<file path="config.mk">
export PLATFORM = asap7
export DESIGN_NAME = mdu_iterative_flat
export DESIGN_NICKNAME = d
export VERILOG_FILES = /design/src/rtl/mdu_iterative_if.sv /design/src/rtl/mdu_iterative.sv /design/src/flat_wrapper.sv
export SDC_FILE = /design/constraint.sdc
export NUM_CORES = 1
export LEC_CHECK = 0
export ABC_AREA = 1
export ABC_CLOCK_PERIOD_IN_PS = 505
export BUFFER_PORTS_ARGS = -buffer_cell BUFx2_ASAP7_75t_R
export CAP_MARGIN = 40
export CELL_PAD_IN_SITES_DETAIL_PLACEMENT = 1
export CELL_PAD_IN_SITES_GLOBAL_PLACEMENT = 2
export CORE_ASPECT_RATIO = 1.5
export CORE_UTILIZATION = 40
export CORNER = TC
export CTS_CLUSTER_DIAMETER = 8
export DETAILED_ROUTE_END_ITERATION = 8
export GPL_ROUTABILITY_DRIVEN = 0
export PLACE_DENSITY = 0.85
export SLEW_MARGIN = 10
export SYNTH_ARGS = -nofsm -noshare
export SYNTH_HDL_FRONTEND = slang
export SYNTH_SLANG_ARGS = --single-unit
</file>
<file path="constraint.sdc">
# times in ps, capacitances in fF
create_clock -name SYS_clk -period 505 [get_ports SYS_clk]
set_input_delay 75.75 -clock SYS_clk [delete_from_list [all_inputs] [get_ports SYS_clk]]
set_output_delay 75.75 -clock SYS_clk [all_outputs]
set_load 1 [all_outputs]
</file>
<file path="src/rtl/mdu_iterative_if.sv">
// Request/response bundle between the execute stage and the
// iterative multiply/divide unit.
interface mdu_iterative_if #(
  parameter int XLEN = 32
);
  logic            MD_in_valid;
  logic            MD_in_ready;
  logic [2:0]      MD_funct3;
  logic [XLEN-1:0] MD_rs1_data;
  logic [XLEN-1:0] MD_rs2_data;
  logic [4:0]      MD_rd;
  logic            MD_flush;
  logic            MD_out_valid;
  logic            MD_out_ready;
  logic [XLEN-1:0] MD_result;
  logic [4:0]      MD_out_rd;

  modport slave (
    input  MD_in_valid,
    input  MD_funct3,
    input  MD_rs1_data,
    input  MD_rs2_data,
    input  MD_rd,
    input  MD_flush,
    input  MD_out_ready,
    output MD_in_ready,
    output MD_out_valid,
    output MD_result,
    output MD_out_rd
  );

  modport master (
    output MD_in_valid,
    output MD_funct3,
    output MD_rs1_data,
    output MD_rs2_data,
    output MD_rd,
    output MD_flush,
    output MD_out_ready,
    input  MD_in_ready,
    input  MD_out_valid,
    input  MD_result,
    input  MD_out_rd
  );
endinterface

</file>
<file path="src/rtl/mdu_iterative.sv">
// Iterative RV32M multiply/divide: 32-step shift-add multiply and
// restoring divide on sign-stripped magnitudes, sign fix-up at the end.
module mdu_iterative #(
  parameter int XLEN = 32
) (
  input  logic          SYS_clk,
  input  logic          SYS_reset,
  mdu_iterative_if.slave md
);
  typedef enum logic [1:0] {
    S_IDLE,
    S_CALC,
    S_FIX,
    S_DONE
  } state_t;

  state_t            r_state;
  logic [4:0]        r_cnt;
  logic [2:0]        r_f3;
  logic [4:0]        r_rd;
  logic              r_sa;
  logic              r_sb;
  logic [XLEN-1:0]   r_a;
  logic [XLEN-1:0]   r_b;
  logic [XLEN-1:0]   r_quo;
  logic [XLEN:0]     r_rem;
  logic [2*XLEN-1:0] r_acc;
  logic [XLEN-1:0]   r_result;
  logic [4:0]        r_out_rd;
  logic              r_out_valid;

  logic              w_fire;
  logic              w_sgn_a;
  logic              w_sgn_b;
  logic              w_sa;
  logic              w_sb;
  logic [XLEN-1:0]   w_abs_a;
  logic [XLEN-1:0]   w_abs_b;
  logic              w_div0;
  logic              w_ovf;
  logic [XLEN:0]     w_sum;
  logic [XLEN+1:0]   w_rsh;
  logic              w_ge;
  logic [XLEN:0]     w_sub;
  logic [2*XLEN-1:0] w_prod;
  logic [XLEN-1:0]   w_q;
  logic [XLEN-1:0]   w_r;
  logic [XLEN-1:0]   w_res;

  assign w_fire  = md.MD_in_valid & (r_state == S_IDLE)
                 & ~md.MD_flush;

  // mulhsu signs only rs1; plain mul works on raw bits
  assign w_sgn_a = (md.MD_funct3 == 3'b001)
                 | (md.MD_funct3 == 3'b010)
                 | (md.MD_funct3 == 3'b100)
                 | (md.MD_funct3 == 3'b110);
  assign w_sgn_b = (md.MD_funct3 == 3'b001)
                 | (md.MD_funct3 == 3'b100)
                 | (md.MD_funct3 == 3'b110);

  assign w_sa    = w_sgn_a & md.MD_rs1_data[XLEN-1];
  assign w_sb    = w_sgn_b & md.MD_rs2_data[XLEN-1];
  assign w_abs_a = w_sa ? -md.MD_rs1_data : md.MD_rs1_data;
  assign w_abs_b = w_sb ? -md.MD_rs2_data : md.MD_rs2_data;

  assign w_div0  = md.MD_funct3[2] & (md.MD_rs2_data == '0);
  assign w_ovf   = md.MD_funct3[2] & ~md.MD_funct3[0]
                 & (md.MD_rs1_data == {1'b1, {(XLEN-1){1'b0}}})
                 & (md.MD_rs2_data == '1);

  assign w_sum = {1'b0, r_acc[2*XLEN-1:XLEN]}
               + (r_acc[0] ? {1'b0, r_a} : '0);

  // partial remainder never exceeds 33 bits, so the top bit only guards
  assign w_rsh = {r_rem, r_quo[XLEN-1]};
  assign w_ge  = w_rsh >= {2'b00, r_b};
  assign w_sub = w_rsh[XLEN:0] - {1'b0, r_b};

  assign w_prod = (r_sa ^ r_sb) ? -r_acc : r_acc;
  assign w_q    = (r_sa ^ r_sb) ? -r_quo : r_quo;
  assign w_r    = r_sa ? -r_rem[XLEN-1:0] : r_rem[XLEN-1:0];

  always_comb begin
    w_res = w_q;
    unique case (1'b1)
      (r_f3 == 3'b000):
        w_res = w_prod[XLEN-1:0];
      (~r_f3[2] & (r_f3[1:0] != 2'b00)):
        w_res = w_prod[2*XLEN-1:XLEN];
      (r_f3[2] & ~r_f3[1]):
        w_res = w_q;
      (r_f3[2] & r_f3[1]):
        w_res = w_r;
      default:
        w_res = w_q;
    endcase
  end

  always_ff @(posedge SYS_clk) begin
    if (!SYS_reset) begin
      r_state     <= S_IDLE;
      r_cnt       <= '0;
      r_f3        <= '0;
      r_rd        <= '0;
      r_sa        <= 1'b0;
      r_sb        <= 1'b0;
      r_a         <= '0;
      r_b         <= '0;
      r_quo       <= '0;
      r_rem       <= '0;
      r_acc       <= '0;
      r_result    <= '0;
      r_out_rd    <= '0;
      r_out_valid <= 1'b0;
    end else if (md.MD_flush) begin
      r_state     <= S_IDLE;
      r_cnt       <= '0;
      r_out_valid <= 1'b0;
    end else begin
      unique case (r_state)
        S_IDLE: begin
          if (w_fire) begin
            r_f3  <= md.MD_funct3;
            r_rd  <= md.MD_rd;
            r_cnt <= '0;
            r_a   <= w_abs_a;
            r_b   <= w_abs_b;
            r_acc <= {{XLEN{1'b0}}, w_abs_b};
            r_quo <= w_abs_a;
            r_rem <= '0;
            r_sa  <= w_sa;
            r_sb  <= w_sb;
            r_state <= S_CALC;
            // special results are final values: no sign fix-up
            if (w_div0) begin
              r_quo   <= '1;
              r_rem   <= {1'b0, md.MD_rs1_data};
              r_sa    <= 1'b0;
              r_sb    <= 1'b0;
              r_state <= S_FIX;
            end else if (w_ovf) begin
              r_quo   <= {1'b1, {(XLEN-1){1'b0}}};
              r_rem   <= '0;
              r_sa    <= 1'b0;
              r_sb    <= 1'b0;
              r_state <= S_FIX;
            end
          end
        end
        S_CALC: begin
          if (r_f3[2]) begin
            r_quo <= {r_quo[XLEN-2:0], w_ge};
            r_rem <= w_ge ? w_sub : w_rsh[XLEN:0];
          end else begin
            r_acc <= {w_sum, r_acc[XLEN-1:1]};
          end
          r_cnt <= r_cnt + 5'd1;
          if (r_cnt == 5'd31) begin
            r_state <= S_FIX;
          end
        end
        S_FIX: begin
          r_result    <= w_res;
          r_out_rd    <= r_rd;
          r_out_valid <= 1'b1;
          r_state     <= S_DONE;
        end
        S_DONE: begin
          if (md.MD_out_ready) begin
            r_out_valid <= 1'b0;
            r_state     <= S_IDLE;
          end
        end
        default: r_state <= S_IDLE;
      endcase
    end
  end

  assign md.MD_in_ready  = (r_state == S_IDLE);
  assign md.MD_out_valid = r_out_valid;
  assign md.MD_result    = r_result;
  assign md.MD_out_rd    = r_out_rd;
endmodule

</file>
<file path="src/flat_wrapper.sv">
// flat-port wrapper written by rule: the top's interface ports become plain ports
module mdu_iterative_flat 
#(
  parameter int XLEN = 32
)
  (SYS_clk, SYS_reset, md_MD_in_valid, md_MD_funct3, md_MD_rs1_data, md_MD_rs2_data, md_MD_rd, md_MD_flush, md_MD_out_ready, md_MD_in_ready, md_MD_out_valid, md_MD_result, md_MD_out_rd);
  mdu_iterative_if #(.XLEN(XLEN)) md_i ();
  input  logic SYS_clk;
  input  logic SYS_reset;
  input wire logic [$bits(md_i.MD_in_valid)-1:0] md_MD_in_valid;
  input wire logic [$bits(md_i.MD_funct3)-1:0] md_MD_funct3;
  input wire logic [$bits(md_i.MD_rs1_data)-1:0] md_MD_rs1_data;
  input wire logic [$bits(md_i.MD_rs2_data)-1:0] md_MD_rs2_data;
  input wire logic [$bits(md_i.MD_rd)-1:0] md_MD_rd;
  input wire logic [$bits(md_i.MD_flush)-1:0] md_MD_flush;
  input wire logic [$bits(md_i.MD_out_ready)-1:0] md_MD_out_ready;
  output wire logic [$bits(md_i.MD_in_ready)-1:0] md_MD_in_ready;
  output wire logic [$bits(md_i.MD_out_valid)-1:0] md_MD_out_valid;
  output wire logic [$bits(md_i.MD_result)-1:0] md_MD_result;
  output wire logic [$bits(md_i.MD_out_rd)-1:0] md_MD_out_rd;
  assign md_i.MD_in_valid = md_MD_in_valid;
  assign md_i.MD_funct3 = md_MD_funct3;
  assign md_i.MD_rs1_data = md_MD_rs1_data;
  assign md_i.MD_rs2_data = md_MD_rs2_data;
  assign md_i.MD_rd = md_MD_rd;
  assign md_i.MD_flush = md_MD_flush;
  assign md_i.MD_out_ready = md_MD_out_ready;
  assign md_MD_in_ready = md_i.MD_in_ready;
  assign md_MD_out_valid = md_i.MD_out_valid;
  assign md_MD_result = md_i.MD_result;
  assign md_MD_out_rd = md_i.MD_out_rd;
  mdu_iterative #(.XLEN(XLEN)) u_core (.SYS_clk(SYS_clk), .SYS_reset(SYS_reset), .md(md_i));
endmodule
</file>
<file path="asap7_excerpts/config.mk">
# Excerpt of asap7/config.mk
# A value set with ?= is a default, which the design's own settings replace.
export DONT_USE_CELLS          = *x1p*_ASAP7* *xp*_ASAP7*
export DONT_USE_CELLS          += SDF* ICG*
export IO_PLACER_H             ?= M4
export IO_PLACER_V             ?= M5
export MIN_ROUTING_LAYER       ?= M2
export MIN_CLK_ROUTING_LAYER   ?= M4
export MAX_ROUTING_LAYER       ?= M7
</file>
<file path="asap7_excerpts/tech.lef">
# Excerpt of asap7/lef/asap7_tech_1x_201209.lef
LAYER M1
  TYPE ROUTING ;
  DIRECTION VERTICAL ;
  PITCH 0.036 ;
  WIDTH 0.018 ;
END M1
LAYER M2
  TYPE ROUTING ;
  DIRECTION HORIZONTAL ;
  WIDTH 0.018 ;
  PITCH 0.045 0.036 ;
END M2
LAYER M3
  TYPE ROUTING ;
  DIRECTION VERTICAL ;
  PITCH 0.036 ;
  WIDTH 0.018 ;
END M3
LAYER M4
  TYPE ROUTING ;
  DIRECTION HORIZONTAL ;
  PITCH 0.048 ;
  WIDTH 0.024 ;
END M4
LAYER M5
  TYPE ROUTING ;
  DIRECTION VERTICAL ;
  PITCH 0.048 ;
  WIDTH 0.024 ;
END M5
LAYER M6
  TYPE ROUTING ;
  DIRECTION HORIZONTAL ;
  PITCH 0.064 ;
  WIDTH 0.032 ;
END M6
LAYER M7
  TYPE ROUTING ;
  DIRECTION VERTICAL ;
  PITCH 0.064 ;
  WIDTH 0.032 ;
  TYPE ROUTING ;
  DIRECTION VERTICAL ;
END M7
# Excerpt of asap7/lef/asap7sc7p5t_28_R_1x_220121a.lef
SITE asap7sc7p5t
  CLASS CORE ;
  SIZE 0.054 BY 0.270 ;
END asap7sc7p5t
</file>
<file path="asap7_excerpts/setRC.tcl">
# Excerpt of asap7/setRC.tcl
# Resistance in kohm and capacitance in fF, per um of wire. Final timing uses extracted values instead.
set_layer_rc -layer M2 -resistance 4.62311E-02 -capacitance 1.84542E-01
set_layer_rc -layer M3 -resistance 3.63251E-02 -capacitance 1.53955E-01
set_layer_rc -layer M4 -resistance 2.03083E-02 -capacitance 1.89434E-01
set_layer_rc -layer M5 -resistance 1.93005E-02 -capacitance 1.71593E-01
set_layer_rc -layer M6 -resistance 1.18619E-02 -capacitance 1.76146E-01
set_layer_rc -layer M7 -resistance 1.25311E-02 -capacitance 1.47030E-01
set_wire_rc -signal -resistance 3.23151E-02 -capacitance 1.73323E-01
set_wire_rc -clock -resistance 5.13971E-02 -capacitance 1.44549E-01
</file>
<file path="asap7_excerpts/cells.lib">
/* An excerpt, not the whole library; the values are those that the flow read. Cells: for some kinds
   of gate, the type with the most total area after synthesis. Some cells of the worst setup path
   after layout are included. Delay tables are given for some arcs of that path. Where several
   tables fit an arc's edges, the slowest sets its delay; tables that set no delay on this path are
   left out. The other tables are samples, cut to their first index points. All files have the units
   and conditions of the first. Everything else is left out. */
/* asap7/lib/NLDM/asap7sc7p5t_AO_RVT_TT_nldm_211120.lib.gz */
library (asap7sc7p5t_AO_RVT_TT_nldm_211120) {
  delay_model : table_lookup;
  capacitive_load_unit (1,ff);
  leakage_power_unit : "1pW";
  time_unit : "1ps";
  voltage_unit : "1V";
  nom_temperature : 25;
  nom_voltage : 0.7;
  operating_conditions (PVT_0P7V_25C) {
    process : 1;
    temperature : 25;
    voltage : 0.7;
  }
  lu_table_template (delay_template_7x7_x1) {
    variable_1 : input_net_transition;
    variable_2 : total_output_net_capacitance;
  }
  power_lut_template (power_template_7x7_x1) {
    variable_1 : input_transition_time;
    variable_2 : total_output_net_capacitance;
  }
  cell (AOI21x1_ASAP7_75t_R) {
    area : 0.11664;
    leakage_power () {
      value : 126.959;
    }
    pin (Y) {
      direction : output;
      function : "(!A1 * !B) + (!A2 * !B)";
      max_capacitance : 23.04;
      timing () {
        related_pin : "B";
        timing_sense : negative_unate;
        timing_type : combinational;
        when : "(A1 * !A2)";
        cell_rise (delay_template_7x7_x1) {
          index_1 ("5, 10, 20, 40, 80, 160, 320");
          index_2 ("0.36, 0.72, 1.44, 2.88, 5.76, 11.52, 23.04");
          values ( \
            "8.80199, 10.2761, 13.1697, 18.8431, 30.0584, 52.3643, 96.8933", \
            "10.3047, 11.7541, 14.7002, 20.4118, 31.6265, 53.9589, 98.4339", \
            "13.0771, 14.8806, 17.9231, 23.5692, 34.8207, 57.2122, 101.641", \
            "16.8376, 19.17, 23.2923, 30.0869, 41.5055, 63.7484, 108.211", \
            "21.7051, 24.8988, 30.3837, 39.5375, 54.1464, 77.5279, 121.396", \
            "28.1571, 32.4026, 39.7459, 52.1511, 71.3536, 102.296, 149.052", \
            "36.7224, 42.3474, 52.0501, 68.4358, 94.4841, 135.466, 197.9" \
          );
        }
      }
      internal_power () {
        related_pin : "B";
        when : "(!A1 * !A2)";
        rise_power (power_template_7x7_x1) {
          index_1 ("5, 10");
          index_2 ("0.36, 0.72, 1.44");
          values ( \
            "0.253657, 0.257604, 0.26242", \
            "0.247912, 0.252821, 0.257262" \
          );
        }
      }
    }
    pin (A1) {
      direction : input;
      capacitance : 1.11252;
      rise_capacitance : 1.09883;
      fall_capacitance : 1.11252;
    }
    pin (A2) {
      direction : input;
      capacitance : 0.963289;
      rise_capacitance : 0.963289;
      fall_capacitance : 0.962465;
    }
    pin (B) {
      direction : input;
      capacitance : 1.13437;
      rise_capacitance : 1.13437;
      fall_capacitance : 1.1324;
    }
  }
}
/* asap7/lib/NLDM/asap7sc7p5t_OA_RVT_TT_nldm_211120.lib.gz */
library (asap7sc7p5t_OA_RVT_TT_nldm_211120) {
  cell (OAI21x1_ASAP7_75t_R) {
    area : 0.11664;
    leakage_power () {
      value : 140.085;
    }
    pin (Y) {
      direction : output;
      function : "(!A1 * !A2) + (!B)";
      max_capacitance : 46.08;
    }
    pin (A1) {
      direction : input;
      capacitance : 1.1124;
      rise_capacitance : 1.1124;
      fall_capacitance : 1.09705;
    }
    pin (A2) {
      direction : input;
      capacitance : 0.952497;
      rise_capacitance : 0.952497;
      fall_capacitance : 0.952422;
    }
    pin (B) {
      direction : input;
      capacitance : 1.25069;
      rise_capacitance : 1.24855;
      fall_capacitance : 1.25069;
    }
  }
}
/* asap7/lib/NLDM/asap7sc7p5t_SEQ_RVT_TT_nldm_220123.lib */
library (asap7sc7p5t_SEQ_RVT_TT_nldm_220123) {
  power_lut_template (passive_power_template_7x1) {
    variable_1 : input_transition_time;
  }
  cell (DFFHQNx1_ASAP7_75t_R) {
    area : 0.2916;
    leakage_power () {
      value : 229.737;
    }
    pin (QN) {
      direction : output;
      function : "IQN";
      max_capacitance : 46.08;
    }
    pin (CLK) {
      direction : input;
      capacitance : 0.474736;
      rise_capacitance : 0.474467;
      fall_capacitance : 0.474736;
      internal_power () {
        when : "(!D * !QN)";
        fall_power (passive_power_template_7x1) {
          index_1 ("5, 10, 20");
          values ( \
            "0.573837, 0.570405, 0.564506" \
          );
        }
      }
    }
    pin (D) {
      direction : input;
      capacitance : 0.558822;
      rise_capacitance : 0.558822;
      fall_capacitance : 0.555706;
    }
    ff (IQN,IQNN) {
      clocked_on : "CLK";
      next_state : "!D";
    }
  }
}
/* asap7/lib/NLDM/asap7sc7p5t_SIMPLE_RVT_TT_nldm_211120.lib.gz */
library (asap7sc7p5t_SIMPLE_RVT_TT_nldm_211120) {
  lu_table_template (delay_template_7x7_x1) {
    variable_1 : input_net_transition;
    variable_2 : total_output_net_capacitance;
  }
  cell (NOR2x1_ASAP7_75t_R) {
    area : 0.08748;
    leakage_power () {
      value : 82.0628;
    }
    pin (Y) {
      direction : output;
      function : "(!A * !B)";
      max_capacitance : 46.08;
    }
    pin (A) {
      direction : input;
      capacitance : 1.00136;
      rise_capacitance : 0.963743;
      fall_capacitance : 1.00136;
    }
    pin (B) {
      direction : input;
      capacitance : 1.01718;
      rise_capacitance : 1.01718;
      fall_capacitance : 1.01471;
    }
  }
  cell (XOR2x2_ASAP7_75t_R) {
    area : 0.16038;
    pin (Y) {
      direction : output;
      function : "(A * !B) + (!A * B)";
      max_capacitance : 92.16;
      timing () {
        related_pin : "A";
        timing_sense : negative_unate;
        timing_type : combinational;
        when : "B";
        cell_rise (delay_template_7x7_x1) {
          index_1 ("5, 10, 20, 40, 80, 160, 320");
          index_2 ("1.44, 2.88, 5.76, 11.52, 23.04, 46.08, 92.16");
          values ( \
            "32.1664, 35.9781, 42.4961, 54.3811, 77.389, 123.055, 214.219", \
            "33.7981, 37.603, 44.1245, 56.008, 79.0165, 124.686, 215.851", \
            "37.0541, 40.8184, 47.3287, 59.2474, 82.2672, 127.932, 219.091", \
            "42.2355, 46.0374, 52.5525, 64.4496, 87.4534, 133.127, 224.293", \
            "49.7168, 53.4988, 60.0022, 71.8853, 94.9062, 140.581, 231.742", \
            "60.4818, 64.2792, 70.7983, 82.6947, 105.759, 151.316, 242.581", \
            "75.8531, 79.6903, 86.2592, 98.2232, 121.258, 166.924, 257.978" \
          );
        }
      }
    }
    pin (A) {
      direction : input;
      capacitance : 0.920837;
      rise_capacitance : 0.839147;
      fall_capacitance : 0.920837;
    }
    pin (B) {
      direction : input;
      capacitance : 0.972031;
      rise_capacitance : 0.972031;
      fall_capacitance : 0.964337;
    }
  }
}
</file>
Word level (Yosys, flattened, before mapping)
Index checks and enable logic that the tools add are counted.
Widths: inputs -> output; s select.

storage, ports and cells
  bits in registers = 248
  bits in latches = 0
  RAM bits = 0
  ROM bits = 0
  input bits = 77
  output and inout bits = 39
  word-level logic and storage cells = 106
  memories = 0

cells by class
  add/subtract/negate cells = 8
  multipliers = 0
  divide/modulo/power cells = 0
  order comparisons = 1
  equality and inequality tests = 15
  shifts and indexed selects = 0
  muxes and demuxes = 34
  bitwise logic cells = 20
  reduce and logical (&&, ||, !) cells = 14

operator list
  kind                  count
  $mux 32               10
  $mux 64               3
  $neg 32->32           4
  $pmux 64 s2           1
  $mux 33               3
  $pmux 32 s3           1
  $pmux 33 s2           1
  $eq 32x32->1 const B  2
  $neg 64->64           1
  $pmux 32 s2           1
  $ge 34x32->1          1
  $add 32x33->33        1
  $sub 33x32->33        1
  $logic_not 32->1      1
  $and 1x1->1           10
  $mux 2                5
  $pmux 5 s2            1
  $pmux 2 s4            1
  $reduce_and 4->1      2
  $eq 3x3->1 const B    2
  $ne 2x1->1 const B    3
  $reduce_and 2->1      3
  $reduce_and 3->1      2
  $reduce_bool 2->1     3
  16 further kinds      29

Depth between registers and ports, before layout
  word-level depth = 10
  mapped depth = 15
  gate-level depth less buffers = 14

Least setup slack after synthesis
OpenSTA, ideal clock, no wires.

  path kind = register -> register
  from = register u_core.r_acc[0]
  to = register u_core.r_acc[57]
  library setup time = 21.5 ps
  arrival time = 361.4 ps
  required time = 483.5 ps
  slack = 122.1 ps
  cell stages (with the launch flop) = 14
  buffers on the path = 1
  period minus slack after synthesis = 382.9 ps
  path through = DFFHQNx1 BUFx4f NOR2x2 NAND2x2 FAx1 AOI211x1 NOR2x1 AOI21x1 OAI21x1 NAND2x1 NAND2x1 OR2x2 NAND2x1 AOI21x1

between the ends
  cells in the longest elaborated chain, start to end = 4

RTL lines
  element                 line                  RTL
  from (decl)             mdu_iterative.sv:27   logic [2*XLEN-1:0] r_acc;
  from (signal assigned)  mdu_iterative.sv:129  r_acc <= {{XLEN{1'b0}}, w_abs_b};
  from (signal assigned)  mdu_iterative.sv:156  r_acc <= {w_sum, r_acc[XLEN-1:1]};
  $mux 32                 mdu_iterative.sv:73   + (r_acc[0] ? {1'b0, r_a} : '0);
  $add 32x33->33          mdu_iterative.sv:73
  $mux 64                 mdu_iterative.sv:152  if (r_f3[2]) begin
  $pmux 64 s2             mdu_iterative.sv:121  unique case (r_state)

Every way passes these cells. The select of a mux whose other input is x is not followed.
A chain may end at the register's enable or synchronous reset.

Final worst setup path
  from = register u_core.r_acc[0]
  to = register u_core.r_acc[53]

Same word-level chain as after synthesis.

The excerpt's cells in the synthesized netlist
instances and area
  library cell      count  total area (µm²)
  DFFHQNx1          248    72.317
  AOI21x1           456    53.188
  OAI21x1           277    32.309
  NOR2x1            348    30.443
  XOR2x2            136    21.812
  other types (36)  1915   161.940
  total             3380   372.009

Worst setup path after layout, arc by arc
Extracted parasitics: loads include the wires, and delays are computed at the effective capacitance, not at the whole load.

launch
  path kind = register -> register
  clock arrival at the launching flip-flop = 96.3 ps

arcs
  library cell  pins       transitions   input wire delay (ps)  slew at the input (ps)  fanout  load capacitance (fF)  cell delay (ps)  arrival at the output (ps)
  DFFHQNx2      CLK -> QN  rise -> rise  0.0                    16.9                    6       8.31                   78.7             175.0
  BUFx6f        A -> Y     rise -> rise  0.5                    54.1                    36      41.64                  42.7             218.2
  NOR2x1        A -> Y     rise -> fall  22.3                   98.9                    2       1.55                   32.5             273.0
  XOR2x2        A -> Y     fall -> rise  0.2                    33.5                    5       5.39                   49.8             322.9
  NAND3x1       A -> Y     rise -> fall  0.4                    30.5                    3       3.43                   22.0             345.2
  NOR2x1        B -> Y     fall -> rise  0.2                    30.4                    3       3.02                   25.3             370.7
  AND2x2        B -> Y     rise -> rise  0.2                    34.3                    1       0.67                   25.8             396.7
  INVx1         A -> Y     rise -> fall  0.0                    9.1                     1       1.19                   8.9              405.7
  AOI21x1       B -> Y     fall -> rise  0.1                    10.6                    3       4.78                   27.2             433.1
  NOR2x1        B -> Y     rise -> fall  1.4                    51.1                    2       2.25                   25.3             459.8
  AOI21x1       A2 -> Y    fall -> rise  0.2                    27.9                    1       1.49                   19.0             479.0
  OAI21x1       B -> Y     rise -> fall  0.2                    37.5                    1       1.18                   17.6             496.9
  AOI21x1       A2 -> Y    fall -> rise  0.2                    19.1                    1       0.63                   13.5             510.5

end of the path
  arrival time = 510.6 ps
  required time = 577.6 ps
  slack = 67.0 ps

==> impl_metrics.tcl <==
set metrics [dict create \
    ys_types 41 \
    dr_wl_m4_um 528 \
    irDropWorstVdd_v 0.002699 \
    drtAntennaViolNets 0 \
    diodes 0 \
    layout_min_cycle_time_ps 438.0 \
    drive_above_1_share_pct 23.15 \
    finalMaxSlewViolations 0 \
    yosysMostFrequentCell "INVx1" \
    final_cell_area_um2 393.5 \
    via_per_inst 7.810 \
    pre_cts_slack_ps 78.87 \
    synthesis.nets 3459 \
    grt_pass1_vias 27290 \
    leakagePower_nw 358.6 \
    fmax_mhz 2283 \
    synth_area_um2 372.0 \
    ys_warn_count 1 \
    ys_async_sr_fraction_pct 0 \
    synth_top_area_share_pct 19.44 \
    grt_max_degree 62 \
    finalSetupViolCount 0 \
    fin_skew_ps 11.27 \
    stdcell_count 3706 \
    cts.htree.levels 1 \
    drv_cap 0 \
    path_max_fanout 36 \
    fin_crit_sh_pct 86.73 \
    avgRoutedWirePerCell_um 3.044 \
    start_util_pct 40.19 \
    grt_remaining_overflow 0 \
    hold_class "in -> reg" \
    ys_top_cells_by_area "DFFHQNx1, AOI21x1, OAI21x1" \
    critPathArrivalTime_ps 511 \
    critPathLaunchType "register" \
    first_pass_iters 4 \
    dr.first_iter.drc_count 351 \
    rsz0062_at_grt "no" \
    io_buffer_count 115 \
    clock_tree.root_cell "BUFx8" \
    worst_slack_ps 67.01 \
    synth_seq_area_share_pct 19.44 \
    critical_path_class "reg -> reg" \
    die_height_um 39.35 \
    clock_sinks 248 \
    m3_length_mm 6.489 \
    cts-buffers-inserted 25 \
    num-fill-cells 6308 \
    postCtsResizedCells 0 \
    syn2layout_area_growth_pct 5.777 \
    drc 0 \
    tritoncts "built" \
    yosys.area.top_type "DFFHQNx1" \
    cp.required_ps 578 \
    cts_max_path_buffers 3 \
    dp.cells 3660 \
    core.rowCount 138 \
    vias 28950 \
    synthFlopType "DFFHQNx1" \
    grt_pass1_wl_mm 16.35 \
    clk_latency_ps 99 \
    finalHoldViolations 0 \
    clkTransAtPathRegs_ps 20 \
    dp_hpwl_mm 9.355 \
    yosys-top-cells-count "INVx1, AOI21x1, NOR2x1" \
    wl_m2_mm 3.925 \
    wirelength_mm 11.28 \
    dpl_cell_area_um2 380.9 \
    die_w_um 26.90 \
    fin_nets 3491 \
    outcome "completed" \
    synth.avg_cell_area_um2 0.1101 \
    ios 116 \
    fp.dieArea_mm2 0.001059 \
    end_kind "register" \
    max_slew_margin_pct 25.50 \
    gr-usage-all-layers_pct 12.52 \
    synthCells 3380 \
    worst_slew_pin_slew_ps 238.4 \
    setup_tns_ps 0 \
    power.density_mw_per_mm2 5415 \
    core-area_um2 925.5 \
    ys_seq_elements 248 \
]
cells in the final DEF, fill, tap and decap left out, types with 17 or more instances in the layout:
| cell type | netlist | routed |
|---|---|---|
| BUFx3 | 19 | 50 |
| OAI21x1 | 277 | 277 |
| XOR2x2 | 136 | 136 |
| DFFHQNx1 | 248 | 247 |
| INVx2 | 15 | 18 |
| BUFx2 | 140 | 117 |
| OA21x2 | 171 | 171 |
| OA211x2 | 17 | 17 |
| INVx1 | 466 | 461 |
| NAND3x1 | 42 | 42 |
| AOI21x1 | 456 | 456 |
| NOR2x1 | 348 | 348 |
| AND4x1 | 51 | 51 |
| AND3x1 | 91 | 91 |
| AO21x1 | 214 | 214 |
| NAND2x1 | 318 | 318 |
| NOR3x1 | 17 | 17 |
| OR3x1 | 58 | 58 |
| OR2x2 | 17 | 17 |
| AND2x2 | 127 | 127 |
| XNOR2x2 | 26 | 26 |
| NOR2x2 | 21 | 21 |
| BUFx16f | 0 | 22 |
final cells by class:
class / count / area [um^2] / area share [%]
Multi-Input combinational cell: 2475 / 264.1 / 67.10
Clock buffer: 26 / 7.655 / 1.945
Clock inverter: 19 / 4.899 / 1.245
Timing Repair Buffer: 181 / 15.13 / 3.846
Tap cell: 276 / 8.048 / 2.045
Sequential cell: 248 / 72.33 / 18.38
Inverter: 481 / 21.37 / 5.432
power by group:
part | internal, mW | switching, mW
registers | 0.618 | 0.0386
clock network | 0.359 | 0.333
logic | 0.292 | 0.489
total | 1.27 | 0.861
timing repair:
action,CTS,global route
hold endpoints to repair,1,0
hold buffers,1,0
setup buffers,0,0
flip-flops by register name, indices dropped and copies added (netlist names), 2 cells and up:
| register | cells |
|---|---|
| u_core.r_acc | 64 |
| u_core.r_rem | 33 |
| u_core.md.MD_result | 32 |
| u_core.r_a | 32 |
| u_core.r_b | 32 |
| u_core.r_quo | 32 |
| u_core.md.MD_out_rd | 5 |
| u_core.r_cnt | 5 |
| u_core.r_rd | 5 |
| u_core.r_f3 | 3 |
| u_core.r_state | 2 |
per-layer routing:
layer	vias up	track usage (%)	share of wire, %
M5	0	2.664	3.0
M2	16580	24.99	35
M7	-	0	0
M3	1031	30.77	58
M1	11170	-	-
M6	0	0	0
M4	167	1.066	4.7
logic make-up after synthesis:
logic type      Yosys count  share of synthesized area (%)
compound gates         1187                          35.37
xor+xnor                163                          7.031
fa+ha+maj                 2                         0.1097
buf+inv                 657                          9.579
flops                   248                          19.44
simple gates           1123                          28.47
worst paths after layout:
| path | cells past startpoint | from | slack [ps] | end |
|---|---|---|---|---|
| worst max-delay path | 12 | u_core.r_acc[0]$_SDFFE_PN0P_ | 67 | u_core.r_acc[53]$_SDFFE_PN0P_ |
| worst min-delay path | 3 | md_MD_rs1_data[7] | 7 | u_core.r_rem[7]$_SDFFE_PN0P_ |
| worst max register to register | 12 | u_core.r_acc[0]$_SDFFE_PN0P_ | 67 | u_core.r_acc[53]$_SDFFE_PN0P_ |
| worst min register to register | 1 | u_core.md.MD_out_rd[1]$_SDFFE_PN0P_ | 53 | u_core.md.MD_out_rd[1]$_SDFFE_PN0P_ |
through the flow:
| stage | utilization (%) | total power [mW] | hold WS (ps) |
|---|---|---|---|
| 2_1_floorplan | - | 1.337 | 51.38 |
| 3_5_place_dp | 41.15 | 1.455 | 53.48 |
| 5_1_grt | 42.52 | 2.185 | 1.797 |
| 3_3_place_gp | 41.15 | 1.451 | 52.74 |
| 6_report | 42.52 | 2.131 | 7.162 |
| 4_1_cts | 42.52 | 2.134 | 0.2013 |
critical path, stage by stage, from the launching register on:
cell and delay [ps]:
DFFHQNx2 79, BUFx6f 43, NOR2x1 33, XOR2x2 50, NAND3x1 22, NOR2x1 25
AND2x2 26, INVx1 9, AOI21x1 27, NOR2x1 25, AOI21x1 19, OAI21x1 18
AOI21x1 13
No activity file was read; power rests on OpenSTA's default activity.
